## src/rtl/block_hit_judge_if.sv

```systemverilog
// Interface bundling the judge's control inputs and score/status outputs.
//   master : drives start, shift_en, disp_num, keys; observes the score/status outputs
//   slave  : the judge itself
// Signals:
//   start      1-cycle pulse, IDLE/OVER -> PLAY
//   shift_en   generator shift pulse; disp_num already holds the shifted field
//   disp_num   64-bit block field, bottom row in [7:0], two bits per lane
//   keys       raw asynchronous lane buttons, active-high
//   score      16-bit saturating score
//   combo      consecutive hits, saturating at 255
//   max_combo  highest combo since start
//   lives      remaining lives
//   hit_mask   lanes of the current judge row already hit
//   hit_pulse  one cycle per cycle with at least one hit
//   miss_pulse one cycle per miss event
//   game_over  high while in OVER
//   score_bcd  4-digit BCD score (zero unless SCORE_BCD_EN)
interface block_hit_judge_if;
    logic        start;
    logic        shift_en;
    logic [63:0] disp_num;
    logic [3:0]  keys;
    logic [15:0] score;
    logic [7:0]  combo;
    logic [7:0]  max_combo;
    logic [1:0]  lives;
    logic [3:0]  hit_mask;
    logic        hit_pulse;
    logic        miss_pulse;
    logic        game_over;
    logic [15:0] score_bcd;

    modport master (
        output start, shift_en, disp_num, keys,
        input  score, combo, max_combo, lives, hit_mask, hit_pulse, miss_pulse, game_over,
               score_bcd
    );

    modport slave (
        input  start, shift_en, disp_num, keys,
        output score, combo, max_combo, lives, hit_mask, hit_pulse, miss_pulse, game_over,
               score_bcd
    );
endinterface

```

## src/rtl/block_hit_judge.sv

```systemverilog
// Scoring stage behind the falling-block generator. Each shift captures the bottom row of the
// field as the judge row; synchronised lane key presses are classified as hits (lane occupied)
// or wrong presses (lane empty); occupied lanes left unhit at the next shift are misses and
// cost a life. All outputs are registered.
// Ports:
//   clk  system clock
//   rst  synchronous, active-high reset
//   bus  block_hit_judge_if.slave (inputs start/shift_en/disp_num/keys, score/status outputs)
// Parameters:
//   LIVES      lives loaded on start
//   BONUS_TH   combo value at/above which a hit earns bonus points
//   BONUS_PTS  extra points per hit while combo >= BONUS_TH
// Configuration:
//   SCORE_BCD_EN  when defined, score_bcd tracks the score as 4 BCD digits saturating at 9999;
//                 otherwise score_bcd is tied to zero.
module block_hit_judge #(
    parameter int unsigned LIVES     = 3,
    parameter int unsigned BONUS_TH  = 8,
    parameter int unsigned BONUS_PTS = 2
) (
    input logic              clk,
    input logic              rst,
    block_hit_judge_if.slave bus
);

    localparam logic [7:0] BonusTh   = 8'(BONUS_TH);
    localparam logic [7:0] BonusPts  = 8'(BONUS_PTS);
    localparam logic [1:0] LivesInit = 2'(LIVES);

    typedef enum logic [1:0] {StIdle, StPlay, StOver} state_e;

    state_e      state_q;
    logic [3:0]  k1_q, k2_q, k3_q;
    logic [7:0]  row_q;
    logic [15:0] score_q;
    logic [7:0]  combo_q;
    logic [7:0]  max_combo_q;
    logic [1:0]  lives_q;
    logic [3:0]  hit_mask_q;
    logic        hit_pulse_q;
    logic        miss_pulse_q;

    logic [3:0]  press, occ, hits, wrong, miss;
    logic        miss_shift;
    logic [2:0]  n_hits;
    logic [7:0]  per_hit, gain;
    logic [16:0] score_sum;
    logic [15:0] score_next;
    logic [8:0]  combo_sum;
    logic [7:0]  combo_next, max_next;
    logic [1:0]  lives_next;

    // Only the bottom row of the field is judged.
    logic unused_disp;
    assign unused_disp = ^bus.disp_num[63:8];

    always_comb begin
        press = k2_q & ~k3_q;
        occ   = 4'b0000;
        for (int i = 0; i < 4; i++) begin
            occ[i] = |row_q[2*i +: 2];
        end
        // Lanes already hit in this row are masked out entirely: neither hit nor wrong.
        hits       = press & occ & ~hit_mask_q;
        wrong      = press & ~occ & ~hit_mask_q;
        miss       = occ & ~(hit_mask_q | hits);
        miss_shift = bus.shift_en & (|miss);

        n_hits  = 3'(hits[0]) + 3'(hits[1]) + 3'(hits[2]) + 3'(hits[3]);
        // Bonus eligibility uses the combo before this cycle's hits.
        per_hit = 8'd1 + ((combo_q >= BonusTh) ? BonusPts : 8'd0);
        gain    = 8'(n_hits) * per_hit;

        score_sum  = {1'b0, score_q} + {9'd0, gain};
        score_next = score_sum[16] ? 16'hFFFF : score_sum[15:0];

        combo_sum  = {1'b0, combo_q} + {6'd0, n_hits};
        combo_next = combo_sum[8] ? 8'hFF : combo_sum[7:0];
        // Clear after the hit increments so a wrong/miss in the same cycle wins.
        if ((|wrong) || miss_shift) begin
            combo_next = 8'd0;
        end
        max_next   = (combo_next > max_combo_q) ? combo_next : max_combo_q;
        lives_next = (miss_shift && (lives_q != 2'd0)) ? lives_q - 2'd1 : lives_q;
    end

`ifdef SCORE_BCD_EN
    logic [15:0] bcd_q, bcd_next, add_bcd;
    logic [4:0]  digit_sum;
    logic        carry;

    always_comb begin
        add_bcd   = {4'd0, 4'(gain / 8'd100), 4'((gain / 8'd10) % 8'd10), 4'(gain % 8'd10)};
        bcd_next  = bcd_q;
        digit_sum = 5'd0;
        carry     = 1'b0;
        for (int i = 0; i < 4; i++) begin
            digit_sum = {1'b0, bcd_q[4*i +: 4]} + {1'b0, add_bcd[4*i +: 4]} + {4'd0, carry};
            if (digit_sum >= 5'd10) begin
                bcd_next[4*i +: 4] = 4'(digit_sum - 5'd10);
                carry              = 1'b1;
            end else begin
                bcd_next[4*i +: 4] = digit_sum[3:0];
                carry              = 1'b0;
            end
        end
        if (carry) begin
            bcd_next = 16'h9999;
        end
    end

    assign bus.score_bcd = bcd_q;
`else
    assign bus.score_bcd = 16'h0000;
`endif

    always_ff @(posedge clk) begin
        if (rst) begin
            state_q      <= StIdle;
            k1_q         <= 4'd0;
            k2_q         <= 4'd0;
            k3_q         <= 4'd0;
            row_q        <= 8'd0;
            score_q      <= 16'd0;
            combo_q      <= 8'd0;
            max_combo_q  <= 8'd0;
            lives_q      <= 2'd0;
            hit_mask_q   <= 4'd0;
            hit_pulse_q  <= 1'b0;
            miss_pulse_q <= 1'b0;
`ifdef SCORE_BCD_EN
            bcd_q        <= 16'd0;
`endif
        end else begin
            k1_q         <= bus.keys;
            k2_q         <= k1_q;
            k3_q         <= k2_q;
            hit_pulse_q  <= 1'b0;
            miss_pulse_q <= 1'b0;
            unique case (state_q)
                StIdle, StOver: begin
                    if (bus.start) begin
                        state_q     <= StPlay;
                        lives_q     <= LivesInit;
                        score_q     <= 16'd0;
                        combo_q     <= 8'd0;
                        max_combo_q <= 8'd0;
                        hit_mask_q  <= 4'd0;
                        row_q       <= 8'd0;
`ifdef SCORE_BCD_EN
                        bcd_q       <= 16'd0;
`endif
                    end
                end
                StPlay: begin
                    score_q      <= score_next;
                    combo_q      <= combo_next;
                    max_combo_q  <= max_next;
                    lives_q      <= lives_next;
                    hit_pulse_q  <= |hits;
                    miss_pulse_q <= (|wrong) | miss_shift;
`ifdef SCORE_BCD_EN
                    bcd_q        <= bcd_next;
`endif
                    // Presses in a shift cycle were judged against the outgoing row above.
                    if (bus.shift_en) begin
                        row_q      <= bus.disp_num[7:0];
                        hit_mask_q <= 4'd0;
                    end else begin
                        hit_mask_q <= hit_mask_q | hits;
                    end
                    if (lives_next == 2'd0) begin
                        state_q <= StOver;
                    end
                end
                default: state_q <= StIdle;
            endcase
        end
    end

    assign bus.score      = score_q;
    assign bus.combo      = combo_q;
    assign bus.max_combo  = max_combo_q;
    assign bus.lives      = lives_q;
    assign bus.hit_mask   = hit_mask_q;
    assign bus.hit_pulse  = hit_pulse_q;
    assign bus.miss_pulse = miss_pulse_q;
    assign bus.game_over  = (state_q == StOver);

endmodule
```

## src/flat_wrapper.sv

```systemverilog
// flat-port wrapper written by rule: the top's interface ports become plain ports
module block_hit_judge_flat 
#(
    parameter int unsigned LIVES     = 3,
    parameter int unsigned BONUS_TH  = 8,
    parameter int unsigned BONUS_PTS = 2
)
  (clk, rst, bus_start, bus_shift_en, bus_disp_num, bus_keys, bus_score, bus_combo, bus_max_combo, bus_lives, bus_hit_mask, bus_hit_pulse, bus_miss_pulse, bus_game_over, bus_score_bcd);
  block_hit_judge_if bus_i ();
  input logic clk;
  input logic rst;
  input wire logic [$bits(bus_i.start)-1:0] bus_start;
  input wire logic [$bits(bus_i.shift_en)-1:0] bus_shift_en;
  input wire logic [$bits(bus_i.disp_num)-1:0] bus_disp_num;
  input wire logic [$bits(bus_i.keys)-1:0] bus_keys;
  output wire logic [$bits(bus_i.score)-1:0] bus_score;
  output wire logic [$bits(bus_i.combo)-1:0] bus_combo;
  output wire logic [$bits(bus_i.max_combo)-1:0] bus_max_combo;
  output wire logic [$bits(bus_i.lives)-1:0] bus_lives;
  output wire logic [$bits(bus_i.hit_mask)-1:0] bus_hit_mask;
  output wire logic [$bits(bus_i.hit_pulse)-1:0] bus_hit_pulse;
  output wire logic [$bits(bus_i.miss_pulse)-1:0] bus_miss_pulse;
  output wire logic [$bits(bus_i.game_over)-1:0] bus_game_over;
  output wire logic [$bits(bus_i.score_bcd)-1:0] bus_score_bcd;
  assign bus_i.start = bus_start;
  assign bus_i.shift_en = bus_shift_en;
  assign bus_i.disp_num = bus_disp_num;
  assign bus_i.keys = bus_keys;
  assign bus_score = bus_i.score;
  assign bus_combo = bus_i.combo;
  assign bus_max_combo = bus_i.max_combo;
  assign bus_lives = bus_i.lives;
  assign bus_hit_mask = bus_i.hit_mask;
  assign bus_hit_pulse = bus_i.hit_pulse;
  assign bus_miss_pulse = bus_i.miss_pulse;
  assign bus_game_over = bus_i.game_over;
  assign bus_score_bcd = bus_i.score_bcd;
  block_hit_judge #(.LIVES(LIVES), .BONUS_TH(BONUS_TH), .BONUS_PTS(BONUS_PTS)) u_core (.clk(clk), .rst(rst), .bus(bus_i));
endmodule
```

## config.mk

```make
export PLATFORM = ihp-sg13g2
export DESIGN_NAME = block_hit_judge_flat
export DESIGN_NICKNAME = d
export VERILOG_FILES = /design/src/rtl/block_hit_judge_if.sv /design/src/rtl/block_hit_judge.sv /design/src/flat_wrapper.sv
export SDC_FILE = /design/constraint.sdc
export NUM_CORES = 1
export LEC_CHECK = 0
export BUFFER_PORTS_ARGS = -buffer_cell sg13g2_buf_2
export CAP_MARGIN = 20
export CORE_MARGIN = 22
export CORE_UTILIZATION = 25
export CTS_CLUSTER_SIZE = 5
export DETAILED_ROUTE_END_ITERATION = 6
export SLEW_MARGIN = 15
export SYNTH_ARGS = -nofsm -noshare
export SYNTH_HDL_FRONTEND = slang
export SYNTH_SLANG_ARGS = --single-unit
```

## constraint.sdc

```tcl
create_clock -name clk -period 2.4 [get_ports clk]
set_clock_uncertainty 0.05 [all_clocks]
set_input_delay 0.48 -clock clk [delete_from_list [all_inputs] [get_ports clk]]
set_output_delay 0.48 -clock clk [all_outputs]
set_load 0.01 [all_outputs]
```

## ihp-sg13g2_excerpts/config.mk

```make
# From ihp-sg13g2/config.mk (excerpt)
# The design's config.mk overrides what is set with ?=.
export DONT_USE_CELLS += \
sg13g2_lgcp_1 \
sg13g2_sighold \
sg13g2_slgcp_1 \
sg13g2_dfrbp_2
export MIN_ROUTING_LAYER    ?= Metal2
export MAX_ROUTING_LAYER    ?= Metal5
```

## ihp-sg13g2_excerpts/tech.lef

```lef
# From ihp-sg13g2/lef/sg13g2_tech.lef (excerpt)
LAYER Metal2
  TYPE ROUTING ;
  DIRECTION VERTICAL ;
  PITCH 0.48 ;
  WIDTH 0.20 ;
END Metal2
LAYER Metal3
  TYPE ROUTING ;
  DIRECTION HORIZONTAL ;
  PITCH 0.42 ;
  WIDTH 0.20 ;
END Metal3
LAYER Metal4
  TYPE ROUTING ;
  DIRECTION VERTICAL ;
  PITCH 0.48 ;
  WIDTH 0.20 ;
END Metal4
LAYER Metal5
  TYPE ROUTING ;
  DIRECTION HORIZONTAL ;
  PITCH 0.42 ;
  WIDTH 0.20 ;
END Metal5
# From ihp-sg13g2/lef/sg13g2_stdcell.lef (excerpt)
SITE CoreSite
  CLASS CORE ;
  SIZE 0.48 BY 3.78 ;
END CoreSite
```

## ihp-sg13g2_excerpts/setRC.tcl

```tcl
# From ihp-sg13g2/setRC.tcl (excerpt)
# Resistance in kohm and capacitance in pF, per um of wire. Final timing uses extracted values instead.
set_layer_rc -layer Metal2 -resistance 2.53519E-03 -capacitance 1.69121E-04
set_layer_rc -layer Metal3 -resistance 1.54329E-03 -capacitance 1.82832E-04
set_layer_rc -layer Metal4 -resistance 6.31424E-04 -capacitance 1.66454E-04
set_layer_rc -layer Metal5 -resistance 6.84051E-04 -capacitance 8.57431E-05
set_wire_rc -signal -resistance 2.07259E-03 -capacitance 1.73072E-04
set_wire_rc -clock -resistance 2.48603E-03 -capacitance 1.44812E-04
```

## ihp-sg13g2_excerpts/cells.lib

```liberty
/* An excerpt, not the whole library; the values are those that the flow read. It holds, for a
   selection of cell families, the type with the most total area after synthesis (run 1). It also
   covers part of the worst setup path after synthesis (run 1). Delay tables are given for some arcs
   of that path. Where several tables fit an arc's edges, the slowest sets its delay; tables that
   set no delay on this path are left out. Everything else is left out. */
/* ihp-sg13g2/lib/sg13g2_stdcell_typ_1p20V_25C.lib */
library (sg13g2_stdcell_typ_1p20V_25C) {
  delay_model : table_lookup;
  capacitive_load_unit (1,pf);
  leakage_power_unit : "1pW";
  time_unit : "1ns";
  voltage_unit : "1V";
  input_threshold_pct_fall : 50;
  input_threshold_pct_rise : 50;
  nom_temperature : 25;
  nom_voltage : 1.2;
  output_threshold_pct_fall : 50;
  output_threshold_pct_rise : 50;
  slew_lower_threshold_pct_fall : 20;
  slew_lower_threshold_pct_rise : 20;
  slew_upper_threshold_pct_fall : 80;
  slew_upper_threshold_pct_rise : 80;
  operating_conditions (sg13g2_stdcell_typ_1p20V_25C) {
    process : 1;
    temperature : 25;
    voltage : 1.2;
  }
  lu_table_template (TIMING_DELAY_7x7ds1) {
    variable_1 : input_net_transition;
    variable_2 : total_output_net_capacitance;
  }
  cell (sg13g2_a21o_1) {
    area : 12.7008;
    pin (X) {
      direction : "output";
      function : "((A1*A2)+B1)";
      timing () {
        related_pin : "A1";
        timing_sense : positive_unate;
        timing_type : combinational;
        when : "!B1";
        cell_fall (TIMING_DELAY_7x7ds1) {
          index_1 ("0.0186, 0.0966, 0.174, 0.3294, 0.6408, 1.263, 2.5074");
          index_2 ("0.001, 0.0234, 0.039, 0.0648, 0.108, 0.18, 0.3");
          values ( \
            "0.0920313, 0.15567, 0.191379, 0.249237, 0.345431, 0.50541, 0.771917", \
            "0.121914, 0.18623, 0.222115, 0.27992, 0.376049, 0.536137, 0.802504", \
            "0.142003, 0.208081, 0.244239, 0.302252, 0.39852, 0.558587, 0.824769", \
            "0.171254, 0.24099, 0.277612, 0.336056, 0.432499, 0.592608, 0.85904", \
            "0.209216, 0.28636, 0.324124, 0.382978, 0.479533, 0.63979, 0.906487", \
            "0.254496, 0.345753, 0.386177, 0.447115, 0.543385, 0.703412, 0.970003", \
            "0.310362, 0.422948, 0.468375, 0.53322, 0.633791, 0.795325, 1.06228" \
          );
        }
      }
    }
    pin (A1) {
      direction : "input";
      capacitance : 0.00271758;
      rise_capacitance : 0.00270998;
      fall_capacitance : 0.00272519;
    }
    pin (A2) {
      direction : "input";
      capacitance : 0.00280734;
      rise_capacitance : 0.00285139;
      fall_capacitance : 0.00276328;
    }
    pin (B1) {
      direction : "input";
      capacitance : 0.00263163;
      rise_capacitance : 0.00269596;
      fall_capacitance : 0.00256731;
    }
  }
  cell (sg13g2_a21oi_1) {
    area : 9.072;
    cell_leakage_power : 114.477;
    pin (Y) {
      direction : "output";
      function : "!((A1*A2)+B1)";
    }
    pin (A1) {
      direction : "input";
      capacitance : 0.00301392;
      rise_capacitance : 0.00298592;
      fall_capacitance : 0.00304192;
    }
    pin (A2) {
      direction : "input";
      capacitance : 0.00304949;
      rise_capacitance : 0.00309582;
      fall_capacitance : 0.00300316;
    }
    pin (B1) {
      direction : "input";
      capacitance : 0.00287829;
      rise_capacitance : 0.0029488;
      fall_capacitance : 0.00280779;
    }
  }
  cell (sg13g2_buf_8) {
    area : 23.5872;
    pin (X) {
      direction : "output";
      function : "A";
      timing () {
        related_pin : "A";
        timing_sense : positive_unate;
        timing_type : combinational;
        cell_fall (TIMING_DELAY_7x7ds1) {
          index_1 ("0.0186, 0.0966, 0.174, 0.3294, 0.6408, 1.263, 2.5074");
          index_2 ("0.001, 0.1872, 0.312, 0.5184, 0.864, 1.44, 2.4");
          values ( \
            "0.0630408, 0.128584, 0.164302, 0.222447, 0.319423, 0.480942, 0.749679", \
            "0.100198, 0.166951, 0.202729, 0.260967, 0.357986, 0.519298, 0.787991", \
            "0.124937, 0.193854, 0.229647, 0.287936, 0.384826, 0.546217, 0.814808", \
            "0.160674, 0.234479, 0.270332, 0.328381, 0.425315, 0.58644, 0.855168", \
            "0.209615, 0.292884, 0.329405, 0.386781, 0.483137, 0.643491, 0.912004", \
            "0.270826, 0.368124, 0.405768, 0.465241, 0.5607, 0.720198, 0.98756", \
            "0.347584, 0.465706, 0.509064, 0.569767, 0.666411, 0.82741, 1.09411" \
          );
        }
      }
    }
    pin (A) {
      direction : "input";
      capacitance : 0.00856578;
      rise_capacitance : 0.00870885;
      fall_capacitance : 0.00842272;
    }
  }
  cell (sg13g2_dfrbpq_1) {
    area : 48.9888;
    cell_leakage_power : 510.516;
    pin (Q) {
      direction : "output";
      function : "IQ";
    }
    pin (CLK) {
      direction : "input";
      capacitance : 0.00276968;
      rise_capacitance : 0.00296935;
      fall_capacitance : 0.00253673;
    }
    pin (D) {
      direction : "input";
      capacitance : 0.00141962;
      rise_capacitance : 0.00140953;
      fall_capacitance : 0.00142972;
    }
    pin (RESET_B) {
      direction : "input";
      capacitance : 0.00508666;
      rise_capacitance : 0.00509659;
      fall_capacitance : 0.00507838;
    }
    ff (IQ,IQN) {
      clear : "RESET_B'";
      clocked_on : "CLK";
      next_state : "D";
    }
  }
  cell (sg13g2_nand2_1) {
    area : 7.2576;
    cell_leakage_power : 81.2456;
    pin (Y) {
      direction : "output";
      function : "!(A*B)";
    }
    pin (A) {
      direction : "input";
      capacitance : 0.00288593;
      rise_capacitance : 0.00292764;
      fall_capacitance : 0.00284422;
    }
    pin (B) {
      direction : "input";
      capacitance : 0.00297812;
      rise_capacitance : 0.00309603;
      fall_capacitance : 0.0028602;
    }
  }
  cell (sg13g2_nor4_2) {
    area : 21.7728;
    pin (Y) {
      direction : "output";
      function : "!(A+B+C+D)";
      timing () {
        related_pin : "A";
        timing_sense : negative_unate;
        timing_type : combinational;
        cell_rise (TIMING_DELAY_7x7ds1) {
          index_1 ("0.0186, 0.0966, 0.174, 0.3294, 0.6408, 1.263, 2.5074");
          index_2 ("0.001, 0.0468, 0.078, 0.1296, 0.216, 0.36, 0.6");
          values ( \
            "0.111204, 0.386114, 0.570494, 0.875226, 1.38517, 2.23498, 3.65122", \
            "0.13666, 0.41212, 0.597162, 0.9026, 1.41326, 2.26325, 3.67965", \
            "0.153314, 0.431654, 0.616906, 0.92241, 1.43355, 2.28362, 3.69974", \
            "0.175937, 0.465974, 0.651832, 0.95763, 1.47227, 2.31937, 3.73643", \
            "0.202236, 0.523651, 0.715443, 1.02435, 1.53574, 2.3867, 3.80406", \
            "0.226634, 0.61119, 0.819002, 1.14323, 1.66535, 2.51877, 3.93516", \
            "0.251214, 0.738489, 0.981652, 1.3404, 1.89618, 2.77534, 4.20275" \
          );
        }
      }
    }
    pin (A) {
      direction : "input";
      capacitance : 0.00575888;
      rise_capacitance : 0.00569235;
      fall_capacitance : 0.0058254;
    }
    pin (B) {
      direction : "input";
      capacitance : 0.00571716;
      rise_capacitance : 0.00569981;
      fall_capacitance : 0.0057345;
    }
    pin (C) {
      direction : "input";
      capacitance : 0.00567206;
      rise_capacitance : 0.00570015;
      fall_capacitance : 0.00564397;
    }
    pin (D) {
      direction : "input";
      capacitance : 0.00553397;
      rise_capacitance : 0.00571868;
      fall_capacitance : 0.00534926;
    }
  }
}
```

After elaboration in Yosys (flattened, before gate mapping):

Cells that the tools add are included.

* register bits: 62
* output and inout port bits: 57
* logic and storage cells: 82

* $add $sub $neg: 7
* multipliers: 1
* magnitude comparators: 2
* eq/ne operators: 6
* mux-type cells: 21
* bitwise gates (word level): 14
* reductions and logical operators: 19

Operators by type and width (count)
* 8-bit case mux with 2 select lines: 3
* 8-bit two-way mux: 5
* 16-bit two-way mux: 2
* 16-bit case mux with 2 select lines: 1
* 4-bit bitwise AND: 6
* 16-bit by 8-bit adder with 17-bit output: 1
* 4-bit inverter: 4
* 2-bit OR reduction: 6
* 4-bit OR reduction: 3
* 2-bit two-way mux: 5
* 8-bit by 3-bit adder with 9-bit output: 1
* 1-bit by 8-bit adder with 8-bit output, first input constant: 1
* 8-bit by 4-bit >= comparator with 1-bit output, second input constant: 1
* 8-bit > comparator: 1
* 3-bit by 8-bit multiplier with 8-bit output: 1
* 4-bit two-way mux: 2
* 2-bit case mux with 2 select lines: 2
* 4-bit case mux with 2 select lines: 1
* 3-bit by 1-bit adder with 3-bit output: 2
* 3-bit AND reduction: 2
* 2-bit logical NOT: 2
* 2-bit by 1-bit != test with 1-bit output, second input constant: 2
* 2-bit != test, second input constant: 2
* 4-bit bitwise OR: 1
* 11 further kinds: 13

Depth between registers and ports, before layout:

Gate-level depths: netlist (run 1).

* depth after elaboration: 14
* depth in mapped cells: 15

Least setup slack after synthesis (run 1):

No wires, ideal clock.

* kind: register to register
* start point: register u_core.hit_mask_q[0], in the netlist u_core.bus.hit_mask[0]
* end point: register u_core.max_combo_q[0], in the netlist u_core.bus.max_combo[0]
* setup time: 0.129 ns
* arrival time: 2.029 ns
* data required time: 2.221 ns
* path slack: 0.192 ns
* stages on the path, launching flop included: 15
* buffers on the path: 4
* cells stage by stage: dfrbpq_1 buf_8 nor4_2 a221oi_1 o21ai_1 buf_2 nand3_1 a221oi_1 a221oi_1 a221oi_1 o21ai_1 buf_2 a21o_1 buf_4 o21ai_1

* longest elaborated chain between the ends: 12
* elaborated cells on any way between the ends: 21
* those cells by class: add/sub: 4; order compare: 1; eq/ne: 1; mux: 4; bitwise: 7; reduce/logical: 4

Ends and longest elaborated chain
* start: declaration: line block_hit_judge.sv:39 `logic [3:0] hit_mask_q;`
* start signal: assignment: line block_hit_judge.sv:170 `hit_mask_q <= hit_mask_q | hits;`
* parallel branches: the longest is 8 deep, another holds 8-bit by 3-bit adder with 9-bit output
* 8-bit two-way mux *: line block_hit_judge.sv:80 `if ((|wrong) || miss_shift) begin`
* 8-bit > comparator: line block_hit_judge.sv:83 `max_next = (combo_next > max_combo_q) ? combo_next : max_combo_q;`
* 2-bit by 1-bit != test with 1-bit output (no line)
* 3-bit AND reduction (no line)
* end signal: assignment: line block_hit_judge.sv:158 `max_combo_q <= max_next;`
* end: declaration: line block_hit_judge.sv:37 `logic [7:0] max_combo_q;`

Mark *: on every way between the ends. The select of a mux whose other input is x is not followed.
A chain may end at the register's enable or synchronous reset.

Final worst setup path (run 1):

* start point: register u_core.row_q[2]
* end point: register u_core.max_combo_q[6], in the netlist u_core.bus.max_combo[6]

* longest elaborated chain between the ends: 13
* elaborated cells on any way between the ends: 24
* those cells by class: add/sub: 4; order compare: 1; eq/ne: 1; mux: 4; bitwise: 9; reduce/logical: 5

Ends and longest elaborated chain
* start: declaration: line block_hit_judge.sv:34 `logic [7:0] row_q;`
* start signal: assignment: line block_hit_judge.sv:167 `row_q <= bus.disp_num[7:0];`
* 2-bit OR reduction *: line block_hit_judge.sv:61 `occ[i] = |row_q[2*i +: 2];`
* parallel branches: the longest is 8 deep, another holds 8-bit by 3-bit adder with 9-bit output
* 8-bit two-way mux *: line block_hit_judge.sv:80
* 8-bit > comparator: line block_hit_judge.sv:83
* 2-bit by 1-bit != test with 1-bit output (no line)
* 3-bit AND reduction (no line)

Marks and branches as above.

Cells and area after synthesis (run 1), for the excerpt's cell types:

Instances and area
* dfrbpq_1: count 62, total area 3037.3 um2
* a21oi_1: count 46, total area 417.3 um2
* nand2_1: count 57, total area 413.7 um2
* a21o_1: count 13, total area 165.1 um2
* nor4_2: count 3, total area 65.3 um2
* buf_8: count 1, total area 23.6 um2
* other types (32): count 355, total area 3386.8 um2
* all cells: count 537, total area 7509.2 um2

Slew, load and delay along the worst setup path after synthesis (run 1):

No wires, ideal clock.

* kind: register to register
* clock arrival at the launching flip-flop: 0.0000 ns

Arcs
* dfrbpq_1: arc CLK to Q, transitions rise to fall, input transition 0.0000 ns, fanout 2, load 0.0184 pF, arc delay 0.1879 ns
* buf_8: arc A to X, transitions fall to fall, input transition 0.0644 ns, fanout 6, load 0.0195 pF, arc delay 0.0915 ns
* nor4_2: arc A to Y, transitions fall to rise, input transition 0.0245 ns, fanout 9, load 0.0296 pF, arc delay 0.2850 ns
* a221oi_1: arc B2 to Y, transitions rise to fall, input transition 0.3053 ns, fanout 2, load 0.0090 pF, arc delay 0.1735 ns
* o21ai_1: arc A1 to Y, transitions fall to rise, input transition 0.1361 ns, fanout 2, load 0.0058 pF, arc delay 0.1400 ns
* buf_2: arc A to X, transitions rise to rise, input transition 0.1065 ns, fanout 10, load 0.0283 pF, arc delay 0.1392 ns
* nand3_1: arc C to Y, transitions rise to fall, input transition 0.0702 ns, fanout 4, load 0.0136 pF, arc delay 0.1526 ns
* a221oi_1: arc B2 to Y, transitions fall to rise, input transition 0.1478 ns, fanout 1, load 0.0029 pF, arc delay 0.1680 ns
* a221oi_1: arc C1 to Y, transitions rise to fall, input transition 0.1152 ns, fanout 1, load 0.0030 pF, arc delay 0.0603 ns
* a221oi_1: arc A2 to Y, transitions fall to rise, input transition 0.0762 ns, fanout 1, load 0.0035 pF, arc delay 0.1630 ns
* o21ai_1: arc A1 to Y, transitions rise to fall, input transition 0.1155 ns, fanout 1, load 0.0026 pF, arc delay 0.0848 ns
* buf_2: arc A to X, transitions fall to fall, input transition 0.0464 ns, fanout 10, load 0.0290 pF, arc delay 0.1119 ns
* a21o_1: arc A1 to X, transitions fall to fall, input transition 0.0568 ns, fanout 1, load 0.0036 pF, arc delay 0.1139 ns
* buf_4: arc A to X, transitions fall to fall, input transition 0.0298 ns, fanout 7, load 0.0223 pF, arc delay 0.0826 ns
* o21ai_1: arc A1 to Y, transitions fall to rise, input transition 0.0322 ns, fanout 1, load 0.0014 pF, arc delay 0.0747 ns

* arrival time: 2.0288 ns
* data required time: 2.2208 ns
* path slack: 0.1920 ns

==> report_table.html, run 1 <==
<table>
<tr><th>Metric</th><th>Value</th></tr>
<tr><th colspan="2">STA</th></tr>
<tr><td>Max-fanout violation count</td><td>1</td></tr>
<tr><td>Worst max-slew margin expressed relative to the limit</td><td>85.6%</td></tr>
<tr><td>Final setup fails</td><td>0</td></tr>
<tr><td>Final Hold Fails</td><td>0</td></tr>
<tr><td>Slew Viols, Final</td><td>0</td></tr>
<tr><td>Final period util</td><td>94.3%</td></tr>
<tr><td>Post-route minimum period</td><td>2.26 ns</td></tr>
<tr><td>Least-Margin Pin Slew</td><td>0.362 ns</td></tr>
<tr><td>Achievable clock frequency</td><td>442 MHz</td></tr>
<tr><th colspan="2">Critical path</th></tr>
<tr><td>Setup crit start kind</td><td>register</td></tr>
<tr><td>Peak fanout along the critical path</td><td>7</td></tr>
<tr><td>Critical Path Max Stage Delay</td><td>0.29 ns</td></tr>
<tr><td>Critical Path Source</td><td>u_core.row_q[2]</td></tr>
<tr><td>Source of the worst register-to-register timing path</td><td>u_core.row_q[2]</td></tr>
<tr><td>Setup Crit Path Kind</td><td>reg2reg</td></tr>
<tr><td>Data arrival time of the worst path</td><td>2.38 ns</td></tr>
<tr><td>Critical path buffers and inverters</td><td>5</td></tr>
<tr><td>Most repeated library cell on the critical path</td><td>buf_1</td></tr>
<tr><td>Cell-by-cell listing of the critical path</td><td>nor2_1 -&gt; buf_1 -&gt; or4_1 -&gt; buf_1 -&gt; nor4_2 -&gt; nor3_2 -&gt; buf_1 -&gt; xnor2_1 -&gt; nand2_1 -&gt; a221oi_1 -&gt; a221oi_1 -&gt; o21ai_1 -&gt; buf_2 -&gt; buf_4 -&gt; a22oi_1 -&gt; o21ai_1</td></tr>
<tr><td>Kind of end point of the critical path</td><td>register</td></tr>
<tr><td>Crit path max-delay cell type</td><td>or4_1</td></tr>
<tr><td>Top delay family on crit path</td><td>simple AND/OR/NAND/NOR gates</td></tr>
<tr><td>Critical Path RT</td><td>2.51 ns</td></tr>
<tr><th colspan="2">Die</th></tr>
<tr><td>Row cnt</td><td>45</td></tr>
<tr><td>Number of tap cells added at floorplan</td><td>0</td></tr>
<tr><td>Top Ports</td><td>129</td></tr>
<tr><td>Die Span X</td><td>217 microns</td></tr>
<tr><td>Die Height</td><td>217 microns</td></tr>
<tr><td>Initial standard-cell utilization of the core</td><td>25.5%</td></tr>
<tr><td>Overall die area</td><td>0.0472 sq mm</td></tr>
<tr><td>Core Box Area</td><td>0.0294 sq mm</td></tr>
<tr><th colspan="2">Cells and area</th></tr>
<tr><td>Number of filler cells placed in the layout</td><td>1990</td></tr>
<tr><td>Post-route core utilization</td><td>32.7%</td></tr>
<tr><td>Number of antenna repair diodes</td><td>0</td></tr>
<tr><td>Area overhead of the layout relative to synthesis</td><td>28.1%</td></tr>
<tr><td>Final non-filler cell area</td><td>0.00962 sq mm</td></tr>
<tr><td>Final layout net count</td><td>797</td></tr>
<tr><td>Fraction of layout cells with a size suffix above 1</td><td>15.4%</td></tr>
<tr><th colspan="2">Placement</th></tr>
<tr><td>Final weighted congestion in routability-driven placement</td><td>0.506</td></tr>
<tr><td>DPL Wire Length</td><td>13700 microns</td></tr>
<tr><td>Number of buffer cells added on primary ports</td><td>56</td></tr>
<tr><td>Cell area after placement</td><td>0.00864 sq mm</td></tr>
<tr><th colspan="2">Routing</th></tr>
<tr><td>Total wirelength of the detailed-routed design</td><td>17300 microns</td></tr>
<tr><td>Violation count after the first detailed-routing iteration</td><td>242</td></tr>
<tr><td>Antenna-violating nets left</td><td>0</td></tr>
<tr><td>Vias after detailed routing</td><td>4063</td></tr>
<tr><td>Detailed Routing Iterations Pass 1</td><td>4</td></tr>
<tr><td>DRC violations left</td><td>0</td></tr>
<tr><td>Detailed-route wire length per cell</td><td>23.9 microns</td></tr>
<tr><td>Number of vias per cell after detailed routing</td><td>5.60</td></tr>
<tr><th colspan="2">Clock tree</th></tr>
<tr><td>Clock slew seen by the registers of the worst setup and hold paths</td><td>0.03 ns</td></tr>
<tr><td>Root buffer cell</td><td>buf_8</td></tr>
<tr><td>TritonCTS sink count</td><td>62</td></tr>
<tr><td>Post-CTS Hold Fix Bufs</td><td>0</td></tr>
<tr><td>Clock Tree Buf Depth</td><td>2</td></tr>
<tr><td>Clock network latency to the later pin of the worst-skew pair</td><td>0.29 ns</td></tr>
<tr><td>Level count of the clock H-tree</td><td>4</td></tr>
<tr><td>TritonCTS clock tree</td><td>done</td></tr>
<tr><td>TritonCTS buffer count</td><td>17</td></tr>
<tr><th colspan="2">Pwr</th></tr>
<tr><td>Power per standard cell area</td><td>307 mW/mm^2</td></tr>
<tr><td>Static Leak</td><td>1.27 uW</td></tr>
<tr><td>Proportion of power drawn by flip-flops and latches</td><td>48.3%</td></tr>
<tr><td>Internal power summed over all cells</td><td>2460 uW</td></tr>
<tr><td>Maximum vdd drop</td><td>12500 uV</td></tr>
<tr><td>Switching fraction of total power</td><td>16.5%</td></tr>
<tr><td>Psw</td><td>488 uW</td></tr>
<tr><td>Combinational cell fraction of total power</td><td>4.9%</td></tr>
<tr><td>Fraction of power consumed by the clock network</td><td>46.8%</td></tr>
<tr><td>Overall power</td><td>2950 uW</td></tr>
<tr><th colspan="2">Hold path</th></tr>
<tr><td>Startpoint of the lowest-slack hold path</td><td>u_core.k1_q[1]</td></tr>
<tr><td>HP Class</td><td>reg2reg</td></tr>
<tr><th colspan="2">GRT</th></tr>
<tr><td>Vias in the first global route</td><td>4093</td></tr>
<tr><td>Global-route wire length before repair</td><td>26400 microns</td></tr>
<tr><td>Initial antenna violation count</td><td>0</td></tr>
<tr><td>Total Routing Usage GR</td><td>4.89%</td></tr>
<tr><td>Total congestion overflow</td><td>0</td></tr>
<tr><td>Pin count of the biggest net entering global routing</td><td>17</td></tr>
<tr><th colspan="2">Synthesis</th></tr>
<tr><td>Synthesized netlist cell count</td><td>537</td></tr>
<tr><td>Flops &amp; latches, synth</td><td>62</td></tr>
<tr><td>Cell types with the largest area share after synthesis</td><td>dfrbpq_1, a21oi_1, nand2_1, o21ai_1, nor2_1</td></tr>
<tr><td>Biggest area consumer among synthesized cells</td><td>dfrbpq_1</td></tr>
<tr><td>Mapped cell area</td><td>0.00751 sq mm</td></tr>
<tr><td>Mean Syn Cell Area</td><td>14.0 sq um</td></tr>
<tr><td>Most frequently used flop master after synthesis</td><td>dfrbpq_1</td></tr>
<tr><td>Yosys cell types</td><td>38</td></tr>
<tr><td>Portion of synthesized cell area occupied by the leading cell type</td><td>40.4%</td></tr>
<tr><td>Sequential element share of the synthesized area</td><td>40.4%</td></tr>
<tr><td>Synth warnings</td><td>1</td></tr>
<tr><th colspan="2">Outcome</th></tr>
<tr><td>Failing checks</td><td>fanout limit</td></tr>
<tr><td>Result of the run</td><td>complete, but fails checks</td></tr>
<tr><th colspan="2">Flow run</th></tr>
<tr><td>Total of max-cap violations</td><td>0</td></tr>
</table>
==> worst paths after layout <==
check,end,slack (ns),cells past startpoint
worst max-delay path,u_core.bus.max_combo[6],0.14,16
worst min register to register,u_core.k2_q[1],0.21,1
worst max register to register,u_core.bus.max_combo[6],0.14,16
worst min-delay path,u_core.k2_q[1],0.21,1
==> cell type report <==
cell class	count	area (sq um)	area share (%)
Clock inverter	2	10.9	0.113
Timing Repair Buffer	148	1240	12.9
Tie cell	78	566	5.88
Inverter	28	152	1.58
Multi-Input combinational cell	390	3870	40.2
Clock buffer	17	749	7.79
Sequential cell	62	3040	31.6
==> worst register-to-register path, stage delays in order, from the launching register on <==
cell	delay (ns)
dfrbpq_1	0.18
nor2_1	0.07
buf_1	0.11
or4_1	0.29
buf_1	0.10
nor4_2	0.14
nor3_2	0.10
buf_1	0.10
xnor2_1	0.07
nand2_1	0.07
a221oi_1	0.18
a221oi_1	0.14
o21ai_1	0.16
buf_2	0.16
buf_4	0.11
a22oi_1	0.06
o21ai_1	0.05
==> cell usage in the layout (no fill, tap or decap) <==
master	Yosys	final
a21oi_1	46	46
nand2_2	1	2
a22oi_1	17	17
and4_1	6	6
nand2b_1	10	10
buf_16	0	16
or2_1	3	3
nor2b_1	22	22
a21oi_2	2	2
tiehi	1	62
dfrbpq_1	62	62
buf_8	1	1
a221oi_1	11	11
nand3b_1	11	11
buf_4	9	5
xnor2_1	8	8
nand2_1	57	56
mux2_2	1	1
nor3_1	17	16
or4_2	2	2
nor3_2	3	4
or3_2	1	2
nor2_2	0	1
and3_1	2	2
o21ai_1	40	40
or4_1	3	3
a21o_1	13	13
buf_1	42	73
nor4_1	11	8
nand4_1	9	9
nor4_2	3	6
mux2_1	4	4
xor2_1	1	1
buf_2	3	70
tielo	1	16
and2_1	10	10
inv_1	28	30
nor2_1	43	42
nand3_1	32	32
==> state kept, by name (all words and copies together), names as in the netlist <==
| signal | flops |
|---|---|
| u_core.k2_q | 4 |
| u_core.bus.lives | 2 |
| u_core.bus.hit_mask | 4 |
| u_core.k1_q | 4 |
| u_core.k3_q | 4 |
| u_core.bus.combo | 8 |
| u_core.bus.hit_pulse | 1 |
| u_core.state_q | 2 |
| u_core.row_q | 8 |
| u_core.bus.max_combo | 8 |
| u_core.bus.score | 16 |
| u_core.bus.miss_pulse | 1 |
==> through the flow <==
step	cells	worst slack, ns	TNS (ns)	hold WS (ns)
final	725	0.136	0	0.208
after global routing	725	-0.104	-1.07	0.215
after CTS	705	0.0742	0	0.210
after detailed placement	686	0.101	0	0.201
after global placement	686	0.0883	0	0.199
after floorplan	613	0.192	0	0.196
==> cells by family after synthesis <==
logic type                share of synthesized area, %
xor gates and xnor gates                          1.74
buffers and inverters                             8.51
other                                            0.193
muxes                                             1.23
DFF                                               40.4
AOI/OAI and AO/OA                                 17.6
and+or+nand+nor                                   30.3
==> power groups by stage <==
stage | clock (uW) | sequential, uW | combinational, uW
final | 1380 | 1430 | 144
after global routing | 1460 | 1430 | 163
after CTS | 1420 | 1430 | 140
after detailed placement | 0 | 1440 | 139
after global placement | 0 | 1440 | 138
after floorplan | 0 | 1440 | 99.0
==> cell usage after synthesis (all sizes together) (2+ instances only) <==
library cell  count
nor2b            22
nand4             9
or3               2
xnor2             8
a22oi            17
buf              55
nand2b           10
inv              28
nor2             43
or4               5
nand3            32
nor3             20
nand3b           11
and4              6
a221oi           11
and2             10
dfrbpq           62
or2               3
o21ai            40
nor4             14
mux2              5
a21o             13
a21oi            48
and3              2
nand2            58
==> metal layers <==
metal / vias up / track usage, % / wire (microns)
Metal5: - / 0 / 0
Metal4: 0 / 0.0280 / 398
Metal3: 82 / 8.19 / 7850
Metal2: 1768 / 11.7 / 9100
Metal1: 2213 / - / -
==> timing repair <==
action | CTS | global route
setup buffers | 0 | 20
endpoints found under the setup margin | 0 | 24
endpoints found under the hold margin | 0 | 0
resized for setup | 0 | 14
Note: power is estimated with default switching activity, not from simulation.
==> run 2: changes to the inputs <==
--- a/constraint.sdc
+++ b/constraint.sdc
@@ -3,3 +3,3 @@
 set_input_delay 0.48 -clock clk [delete_from_list [all_inputs] [get_ports clk]]
 set_output_delay 0.48 -clock clk [all_outputs]
-set_load 0.01 [all_outputs]
+set_load 0.1 [all_outputs]
==> run 2 against run 1 <==
Compared with the run above: clock power is 7% higher; utilization is 0.20 points lower; worst hold slack better by 0.0013 ns; first-iteration DRC count decreased by 11%; sequential share of layout area increased by 0.23 points; the flow still finishes with violations (fanout limit).
==> report_table.html, run 2 (synthesis gave the netlist of run 1 again) <==
<table>
<tr><th>Metric</th><th>Value</th></tr>
<tr><th colspan="2">Outcome</th></tr>
<tr><td>Result of the run</td><td>complete, but fails checks</td></tr>
<tr><td>Failing checks</td><td>fanout limit</td></tr>
<tr><th colspan="2">Critical path</th></tr>
<tr><td>Cell-by-cell listing of the critical path</td><td>nor2_1 -&gt; or4_1 -&gt; xnor2_1 -&gt; xor2_1 -&gt; buf_2 -&gt; and4_1 -&gt; a221oi_1 -&gt; o21ai_1 -&gt; nand3_1 -&gt; buf_4 -&gt; buf_1 -&gt; or4_2 -&gt; a21oi_1 -&gt; a21o_1</td></tr>
<tr><td>Critical Path Max Stage Delay</td><td>0.30 ns</td></tr>
<tr><td>Data arrival time of the worst path</td><td>2.41 ns</td></tr>
<tr><td>Setup Crit Path Kind</td><td>reg2reg</td></tr>
<tr><td>Critical path buffers and inverters</td><td>3</td></tr>
<tr><td>Critical Path RT</td><td>2.52 ns</td></tr>
<tr><td>Crit path max-delay cell type</td><td>or4_2</td></tr>
<tr><td>Peak fanout along the critical path</td><td>7</td></tr>
<tr><td>Kind of end point of the critical path</td><td>register</td></tr>
<tr><td>Setup crit start kind</td><td>register</td></tr>
<tr><td>Top delay family on crit path</td><td>simple AND/OR/NAND/NOR gates</td></tr>
<tr><th colspan="2">Cells and area</th></tr>
<tr><td>Final layout net count</td><td>778</td></tr>
<tr><td>Number of non-filler instances in the completed layout</td><td>719</td></tr>
<tr><td>Area overhead of the layout relative to synthesis</td><td>27.3%</td></tr>
<tr><td>Number of antenna repair diodes</td><td>0</td></tr>
<tr><td>Max FFs per register</td><td>16</td></tr>
<tr><td>Commonest non-fill, non-tap cells in the layout</td><td>buf_1, buf_2, tiehi, dfrbpq_1, nand2_1</td></tr>
<tr><td>Fraction of layout cells with a size suffix above 1</td><td>14.6%</td></tr>
<tr><td>Most frequent standard cell in the layout excluding fill and tap cells</td><td>buf_1</td></tr>
<tr><th colspan="2">Routing</th></tr>
<tr><td>Detail Route Metal3 WL</td><td>7980 microns</td></tr>
<tr><td>Total wirelength of the detailed-routed design</td><td>17600 microns</td></tr>
<tr><td>Antenna-violating nets left</td><td>0</td></tr>
<tr><td>Vias after detailed routing</td><td>4108</td></tr>
<tr><td>Violation count after the first detailed-routing iteration</td><td>216</td></tr>
<tr><td>Total Metal4 wirelength after detailed routing</td><td>573 microns</td></tr>
<tr><td>Detailed Routing Iterations Pass 1</td><td>4</td></tr>
<tr><td>Metal2 layer wirelength in the final routing</td><td>9060 microns</td></tr>
<tr><td>DRC violations left</td><td>0</td></tr>
<tr><td>Detailed-route wire length per cell</td><td>24.5 microns</td></tr>
<tr><td>Number of vias per cell after detailed routing</td><td>5.71</td></tr>
<tr><th colspan="2">Clock tree</th></tr>
<tr><td>Clock Tree Buf Depth</td><td>2</td></tr>
<tr><td>TritonCTS buffer count</td><td>17</td></tr>
<tr><td>TritonCTS sink count</td><td>62</td></tr>
<tr><td>Clock network latency to the later pin of the worst-skew pair</td><td>0.30 ns</td></tr>
<tr><td>Level count of the clock H-tree</td><td>4</td></tr>
<tr><td>Post-CTS Hold Fix Bufs</td><td>0</td></tr>
<tr><td>TritonCTS clock tree</td><td>done</td></tr>
<tr><td>Root buffer cell</td><td>buf_8</td></tr>
<tr><td>Clock slew seen by the registers of the worst setup and hold paths</td><td>0.03 ns</td></tr>
<tr><th colspan="2">Placement</th></tr>
<tr><td>Final weighted congestion in routability-driven placement</td><td>0.511</td></tr>
<tr><td>DPL Wire Length</td><td>13900 microns</td></tr>
<tr><td>Number of buffer cells added on primary ports</td><td>56</td></tr>
<tr><td>Cell count after placement</td><td>683</td></tr>
<tr><th colspan="2">STA</th></tr>
<tr><td>Final Hold Fails</td><td>0</td></tr>
<tr><td>Post-route minimum period</td><td>2.29 ns</td></tr>
<tr><td>Max-fanout violation count</td><td>1</td></tr>
<tr><td>Least-Margin Pin Slew</td><td>0.369 ns</td></tr>
<tr><td>Final period util</td><td>95.5%</td></tr>
<tr><td>Worst max-slew margin expressed relative to the limit</td><td>85.3%</td></tr>
<tr><td>Slew Viols, Final</td><td>0</td></tr>
<tr><td>Aggregate negative setup slack</td><td>0 ns</td></tr>
<tr><td>Final setup fails</td><td>0</td></tr>
<tr><td>Achievable clock frequency</td><td>436 MHz</td></tr>
<tr><th colspan="2">GRT</th></tr>
<tr><td>Initial antenna violation count</td><td>0</td></tr>
<tr><td>Global-route wire length before repair</td><td>27400 microns</td></tr>
<tr><td>Total congestion overflow</td><td>0</td></tr>
<tr><td>Total Routing Usage GR</td><td>5.03%</td></tr>
<tr><td>Pin count of the biggest net entering global routing</td><td>17</td></tr>
<tr><td>Vias in the first global route</td><td>4160</td></tr>
<tr><th colspan="2">Die</th></tr>
<tr><td>Initial standard-cell utilization of the core</td><td>25.5%</td></tr>
<tr><td>Number of tap cells added at floorplan</td><td>0</td></tr>
<tr><td>Die Span X</td><td>217 microns</td></tr>
<tr><td>Row cnt</td><td>45</td></tr>
<tr><td>Overall die area</td><td>0.0472 sq mm</td></tr>
<tr><td>Die Height</td><td>217 microns</td></tr>
<tr><td>Top Ports</td><td>129</td></tr>
<tr><td>Core Box Area</td><td>0.0294 sq mm</td></tr>
<tr><th colspan="2">Pwr</th></tr>
<tr><td>Static Leak</td><td>1.28 uW</td></tr>
<tr><td>Power per standard cell area</td><td>326 mW/mm^2</td></tr>
<tr><td>Overall power</td><td>3120 uW</td></tr>
<tr><td>Maximum vdd drop</td><td>7190 uV</td></tr>
<tr><th colspan="2">Hold path</th></tr>
<tr><td>HP Class</td><td>reg2reg</td></tr>
<tr><th colspan="2">Flow run</th></tr>
<tr><td>Total of max-cap violations</td><td>0</td></tr>
</table>
==> run 2: area by class of cell <==
type	count	area [sq um]
Clock buffer	30	844
Clock inverter	2	10.9
Fill cell	1992	19800
Inverter	28	152
Multi-Input combinational cell	390	3840
Sequential cell	62	3040
Tie cell	78	566
Timing Repair Buffer	129	1110
==> run 2: final timing paths <==
check | startpoint | slack [ns] | depth (start not counted) | to
min | u_core.k1_q[3] | 0.21 | 1 | u_core.k2_q[3]
max | u_core.row_q[4] | 0.11 | 14 | u_core.bus.score[6]
min reg2reg | u_core.k1_q[3] | 0.21 | 1 | u_core.k2_q[3]
max reg2reg | u_core.row_q[4] | 0.11 | 14 | u_core.bus.score[6]
==> run 2: repair_timing <==
item / in CTS / in global routing
setup buffers: 0 / 4
resized for setup: 0 / 6
setup endpoints to repair: 0 / 24
==> run 2: power by group <==
group / switching [uW] / total, uW / internal [uW]
clock: 424 / 1480 / 1060
combinational: 158 / 205 / 46.9
sequential: 6.07 / 1430 / 1420
total: 588 / 3120 / 2530
==> run 2: per-layer routing <==
metal / track usage [%] / share of wire [%] / up-vias
Metal1: - / - / 2184
Metal2: 12.2 / 51 / 1847
Metal3: 8.27 / 45 / 74
Metal4: 0.0373 / 3.3 / 3
Metal5: 0 / 0.068 / -
==> run 2: metrics by stage <==
step / setup slack [ns] / hold slack, ns / cell area [sq um] / utilization [%]
after floorplan: 0.00669 / 0.196 / 8070 / -
after global placement: 0.0573 / 0.200 / 8640 / 29.4
after detailed placement: 0.0302 / 0.202 / 8640 / 29.4
after CTS: 0.0122 / 0.210 / 9490 / 32.3
after global routing: -0.0642 / 0.216 / 9560 / 32.5
final: 0.109 / 0.209 / 9560 / 32.5
==> run 3: changes to the inputs <==
Settings changed: REMOVE_ABC_BUFFERS set to 1.
==> run 3 against run 2 <==
Compared with the run above: the flow still finishes with violations (fanout limit); sequential cell count is the same; clock power shrank 5%; first-iteration DRC count shrank 2.3%; setup slack gained 0.0040 ns; maximum frequency grew 0.17%; critical endpoint is now u_core.bus.max_combo[2]; largest power group is now registers.
==> report_table.html, run 3 (synthesis gave the netlist of run 1 again) <==
<table>
<tr><th>Metric</th><th>Value</th></tr>
<tr><th colspan="2">Critical path</th></tr>
<tr><td>Critical Path RT</td><td>2.51 ns</td></tr>
<tr><td>Setup Crit Path Kind</td><td>reg2reg</td></tr>
<tr><td>Critical Path Max Stage Delay</td><td>0.28 ns</td></tr>
<tr><td>Data arrival time of the worst path</td><td>2.40 ns</td></tr>
<tr><td>Peak fanout along the critical path</td><td>7</td></tr>
<tr><td>Cell-by-cell listing of the critical path</td><td>inv_1 -&gt; nor4_2 -&gt; a221oi_1 -&gt; o21ai_1 -&gt; buf_2 -&gt; nand3_1 -&gt; a221oi_1 -&gt; a221oi_1 -&gt; a221oi_1 -&gt; o21ai_1 -&gt; a21o_1 -&gt; o21ai_1</td></tr>
<tr><td>Most repeated library cell on the critical path</td><td>a221oi_1</td></tr>
<tr><td>Setup crit start kind</td><td>register</td></tr>
<tr><td>Crit path max-delay cell type</td><td>nor4_2</td></tr>
<tr><td>Kind of end point of the critical path</td><td>register</td></tr>
<tr><th colspan="2">STA</th></tr>
<tr><td>Max-fanout violation count</td><td>1</td></tr>
<tr><td>Final Hold Fails</td><td>0</td></tr>
<tr><td>Least-Margin Pin Slew</td><td>0.432 ns</td></tr>
<tr><td>Post-route minimum period</td><td>2.29 ns</td></tr>
<tr><td>Slew Viols, Final</td><td>0</td></tr>
<tr><td>Aggregate negative setup slack</td><td>0 ns</td></tr>
<tr><td>Achievable clock frequency</td><td>437 MHz</td></tr>
<tr><td>Final setup fails</td><td>0</td></tr>
<tr><td>Worst max-slew margin expressed relative to the limit</td><td>82.8%</td></tr>
<tr><td>Final period util</td><td>95.3%</td></tr>
<tr><td>Worst hold slack</td><td>0.206 ns</td></tr>
<tr><th colspan="2">Clock tree</th></tr>
<tr><td>Root buffer cell</td><td>buf_8</td></tr>
<tr><td>TritonCTS clock tree</td><td>done</td></tr>
<tr><td>Clock network latency to the later pin of the worst-skew pair</td><td>0.30 ns</td></tr>
<tr><td>Clock slew seen by the registers of the worst setup and hold paths</td><td>0.03 ns</td></tr>
<tr><td>Post-CTS Hold Fix Bufs</td><td>0</td></tr>
<tr><td>TritonCTS sink count</td><td>62</td></tr>
<tr><td>Level count of the clock H-tree</td><td>4</td></tr>
<tr><td>Clock Tree Buf Depth</td><td>2</td></tr>
<tr><td>TritonCTS buffer count</td><td>17</td></tr>
<tr><th colspan="2">Die</th></tr>
<tr><td>Row cnt</td><td>45</td></tr>
<tr><td>Top Ports</td><td>129</td></tr>
<tr><td>Die Span X</td><td>217 microns</td></tr>
<tr><td>Overall die area</td><td>0.0472 sq mm</td></tr>
<tr><td>Die Height</td><td>217 microns</td></tr>
<tr><td>Initial standard-cell utilization of the core</td><td>25.5%</td></tr>
<tr><td>Core Box Area</td><td>0.0294 sq mm</td></tr>
<tr><td>Number of tap cells added at floorplan</td><td>0</td></tr>
<tr><th colspan="2">Routing</th></tr>
<tr><td>Total wirelength of the detailed-routed design</td><td>17200 microns</td></tr>
<tr><td>Antenna-violating nets left</td><td>0</td></tr>
<tr><td>Vias after detailed routing</td><td>4025</td></tr>
<tr><td>Highest routed layer</td><td>Metal4</td></tr>
<tr><td>Detail Route Metal3 WL</td><td>7910 microns</td></tr>
<tr><td>DRC violations left</td><td>0</td></tr>
<tr><td>Total Metal4 wirelength after detailed routing</td><td>268 microns</td></tr>
<tr><td>Metal2 layer wirelength in the final routing</td><td>9030 microns</td></tr>
<tr><td>Detailed-route wire length per cell</td><td>24.5 microns</td></tr>
<tr><td>Violation count after the first detailed-routing iteration</td><td>211</td></tr>
<tr><td>Detailed Routing Iterations Pass 1</td><td>4</td></tr>
<tr><td>Number of vias per cell after detailed routing</td><td>5.73</td></tr>
<tr><th colspan="2">Placement</th></tr>
<tr><td>Cell count after placement</td><td>675</td></tr>
<tr><td>DPL Wire Length</td><td>13400 microns</td></tr>
<tr><td>Number of buffer cells added on primary ports</td><td>56</td></tr>
<tr><td>Cell area after placement</td><td>0.00855 sq mm</td></tr>
<tr><td>Final weighted congestion in routability-driven placement</td><td>0.522</td></tr>
<tr><th colspan="2">Cells and area</th></tr>
<tr><td>Number of non-filler instances in the completed layout</td><td>702</td></tr>
<tr><td>Final layout net count</td><td>774</td></tr>
<tr><td>Number of antenna repair diodes</td><td>0</td></tr>
<tr><td>Fraction of layout cells with a size suffix above 1</td><td>13.5%</td></tr>
<tr><td>Final non-filler cell area</td><td>0.00940 sq mm</td></tr>
<tr><td>Max FFs per register</td><td>16</td></tr>
<tr><td>Area overhead of the layout relative to synthesis</td><td>25.2%</td></tr>
<tr><td>Number of filler cells placed in the layout</td><td>2009</td></tr>
<tr><td>Most frequent standard cell in the layout excluding fill and tap cells</td><td>buf_1</td></tr>
<tr><td>Commonest non-fill, non-tap cells in the layout</td><td>buf_1, dfrbpq_1, tiehi, buf_2, nand2_1</td></tr>
<tr><th colspan="2">Pwr</th></tr>
<tr><td>Combinational cell fraction of total power</td><td>6.7%</td></tr>
<tr><td>Power per standard cell area</td><td>322 mW/mm^2</td></tr>
<tr><td>Proportion of power drawn by flip-flops and latches</td><td>47.1%</td></tr>
<tr><td>Internal power summed over all cells</td><td>2460 uW</td></tr>
<tr><td>Fraction of power consumed by the clock network</td><td>46.2%</td></tr>
<tr><td>Psw</td><td>560 uW</td></tr>
<tr><td>Switching fraction of total power</td><td>18.5%</td></tr>
<tr><td>Static Leak</td><td>1.28 uW</td></tr>
<tr><td>Maximum vdd drop</td><td>6150 uV</td></tr>
<tr><th colspan="2">GRT</th></tr>
<tr><td>Global-route wire length before repair</td><td>26400 microns</td></tr>
<tr><td>Initial antenna violation count</td><td>0</td></tr>
<tr><td>Total Routing Usage GR</td><td>4.90%</td></tr>
<tr><td>Vias in the first global route</td><td>4031</td></tr>
<tr><td>Total congestion overflow</td><td>0</td></tr>
<tr><td>Pin count of the biggest net entering global routing</td><td>17</td></tr>
<tr><th colspan="2">Hold path</th></tr>
<tr><td>HP Class</td><td>reg2reg</td></tr>
<tr><th colspan="2">Flow run</th></tr>
<tr><td>Total of max-cap violations</td><td>0</td></tr>
<tr><th colspan="2">Outcome</th></tr>
<tr><td>Failing checks</td><td>fanout limit</td></tr>
<tr><td>Result of the run</td><td>complete, but fails checks</td></tr>
</table>
-- run 3: cell count changes in the layout (fill, tap and decap cells not counted), moves of 2 or more --
cell      change
buf_4         -4
dfrbpq_2      -2
buf_1         -9
buf_2         -4
dfrbpq_1      +2
-- run 3: metrics by stage --
step           worst slack (ns)  util [%]  total power [uW]
2_1_floorplan            -0.524         -              1580
6_report                  0.113      32.0              3030
5_1_grt                 -0.0301      32.0              3120
3_5_place_dp              0.145      29.1              1630
3_3_place_gp              0.113      29.1              1630
4_1_cts                   0.126      31.7              3050
-- run 3: power by group through the flow --
stage / registers (uW) / clock network [uW] / logic [uW]
finish: 1430 / 1400 / 202
CTS: 1430 / 1430 / 197
global placement: 1440 / 0 / 196
detailed placement: 1440 / 0 / 196
floorplan: 1450 / 0 / 127
global route: 1430 / 1470 / 221
-- run 3: final cells by class --
type,instances,area (sq um),area share (%)
Multi-Input combinational cell,390,3840,40.9
Sequential cell,62,3040,32.3
Timing Repair Buffer,125,1050,11.1
Clock buffer,17,749,7.97
Tie cell,78,566,6.02
Inverter,28,152,1.62
Clock inverter,2,10.9,0.116
-- run 3: critical path, delay by kind of cell (launching register included) --
family / cells / cell delay (ns)
flip-flops: 1 / 0.19
AND/OR/NAND/NOR: 2 / 0.41
AO/OA/AOI/OAI: 8 / 1.32
buffers and inverters: 2 / 0.20
-- run 3: repair_timing --
action	4_1_cts	5_1_grt
setup buffers	0	8
gates resized for setup	0	4
setup endpoints to repair	0	17
-- run 3: path summary, 6_finish.rpt --
check	startpoint	end	slack, ns	cells after the start
worst max-delay path	u_core.k2_q[2]	u_core.bus.max_combo[2]	0.11	12
worst min-delay path	u_core.k1_q[3]	u_core.k2_q[3]	0.21	1
worst max register to register	u_core.k2_q[2]	u_core.bus.max_combo[2]	0.11	12
worst min register to register	u_core.k1_q[3]	u_core.k2_q[3]	0.21	1
-- run 3: layer usage --
layer / vias to the layer above / GRT usage [%]
Metal5: - / 0
Metal4: 0 / 0
Metal3: 58 / 8.17
Metal2: 1801 / 11.8
Metal1: 2166 / -
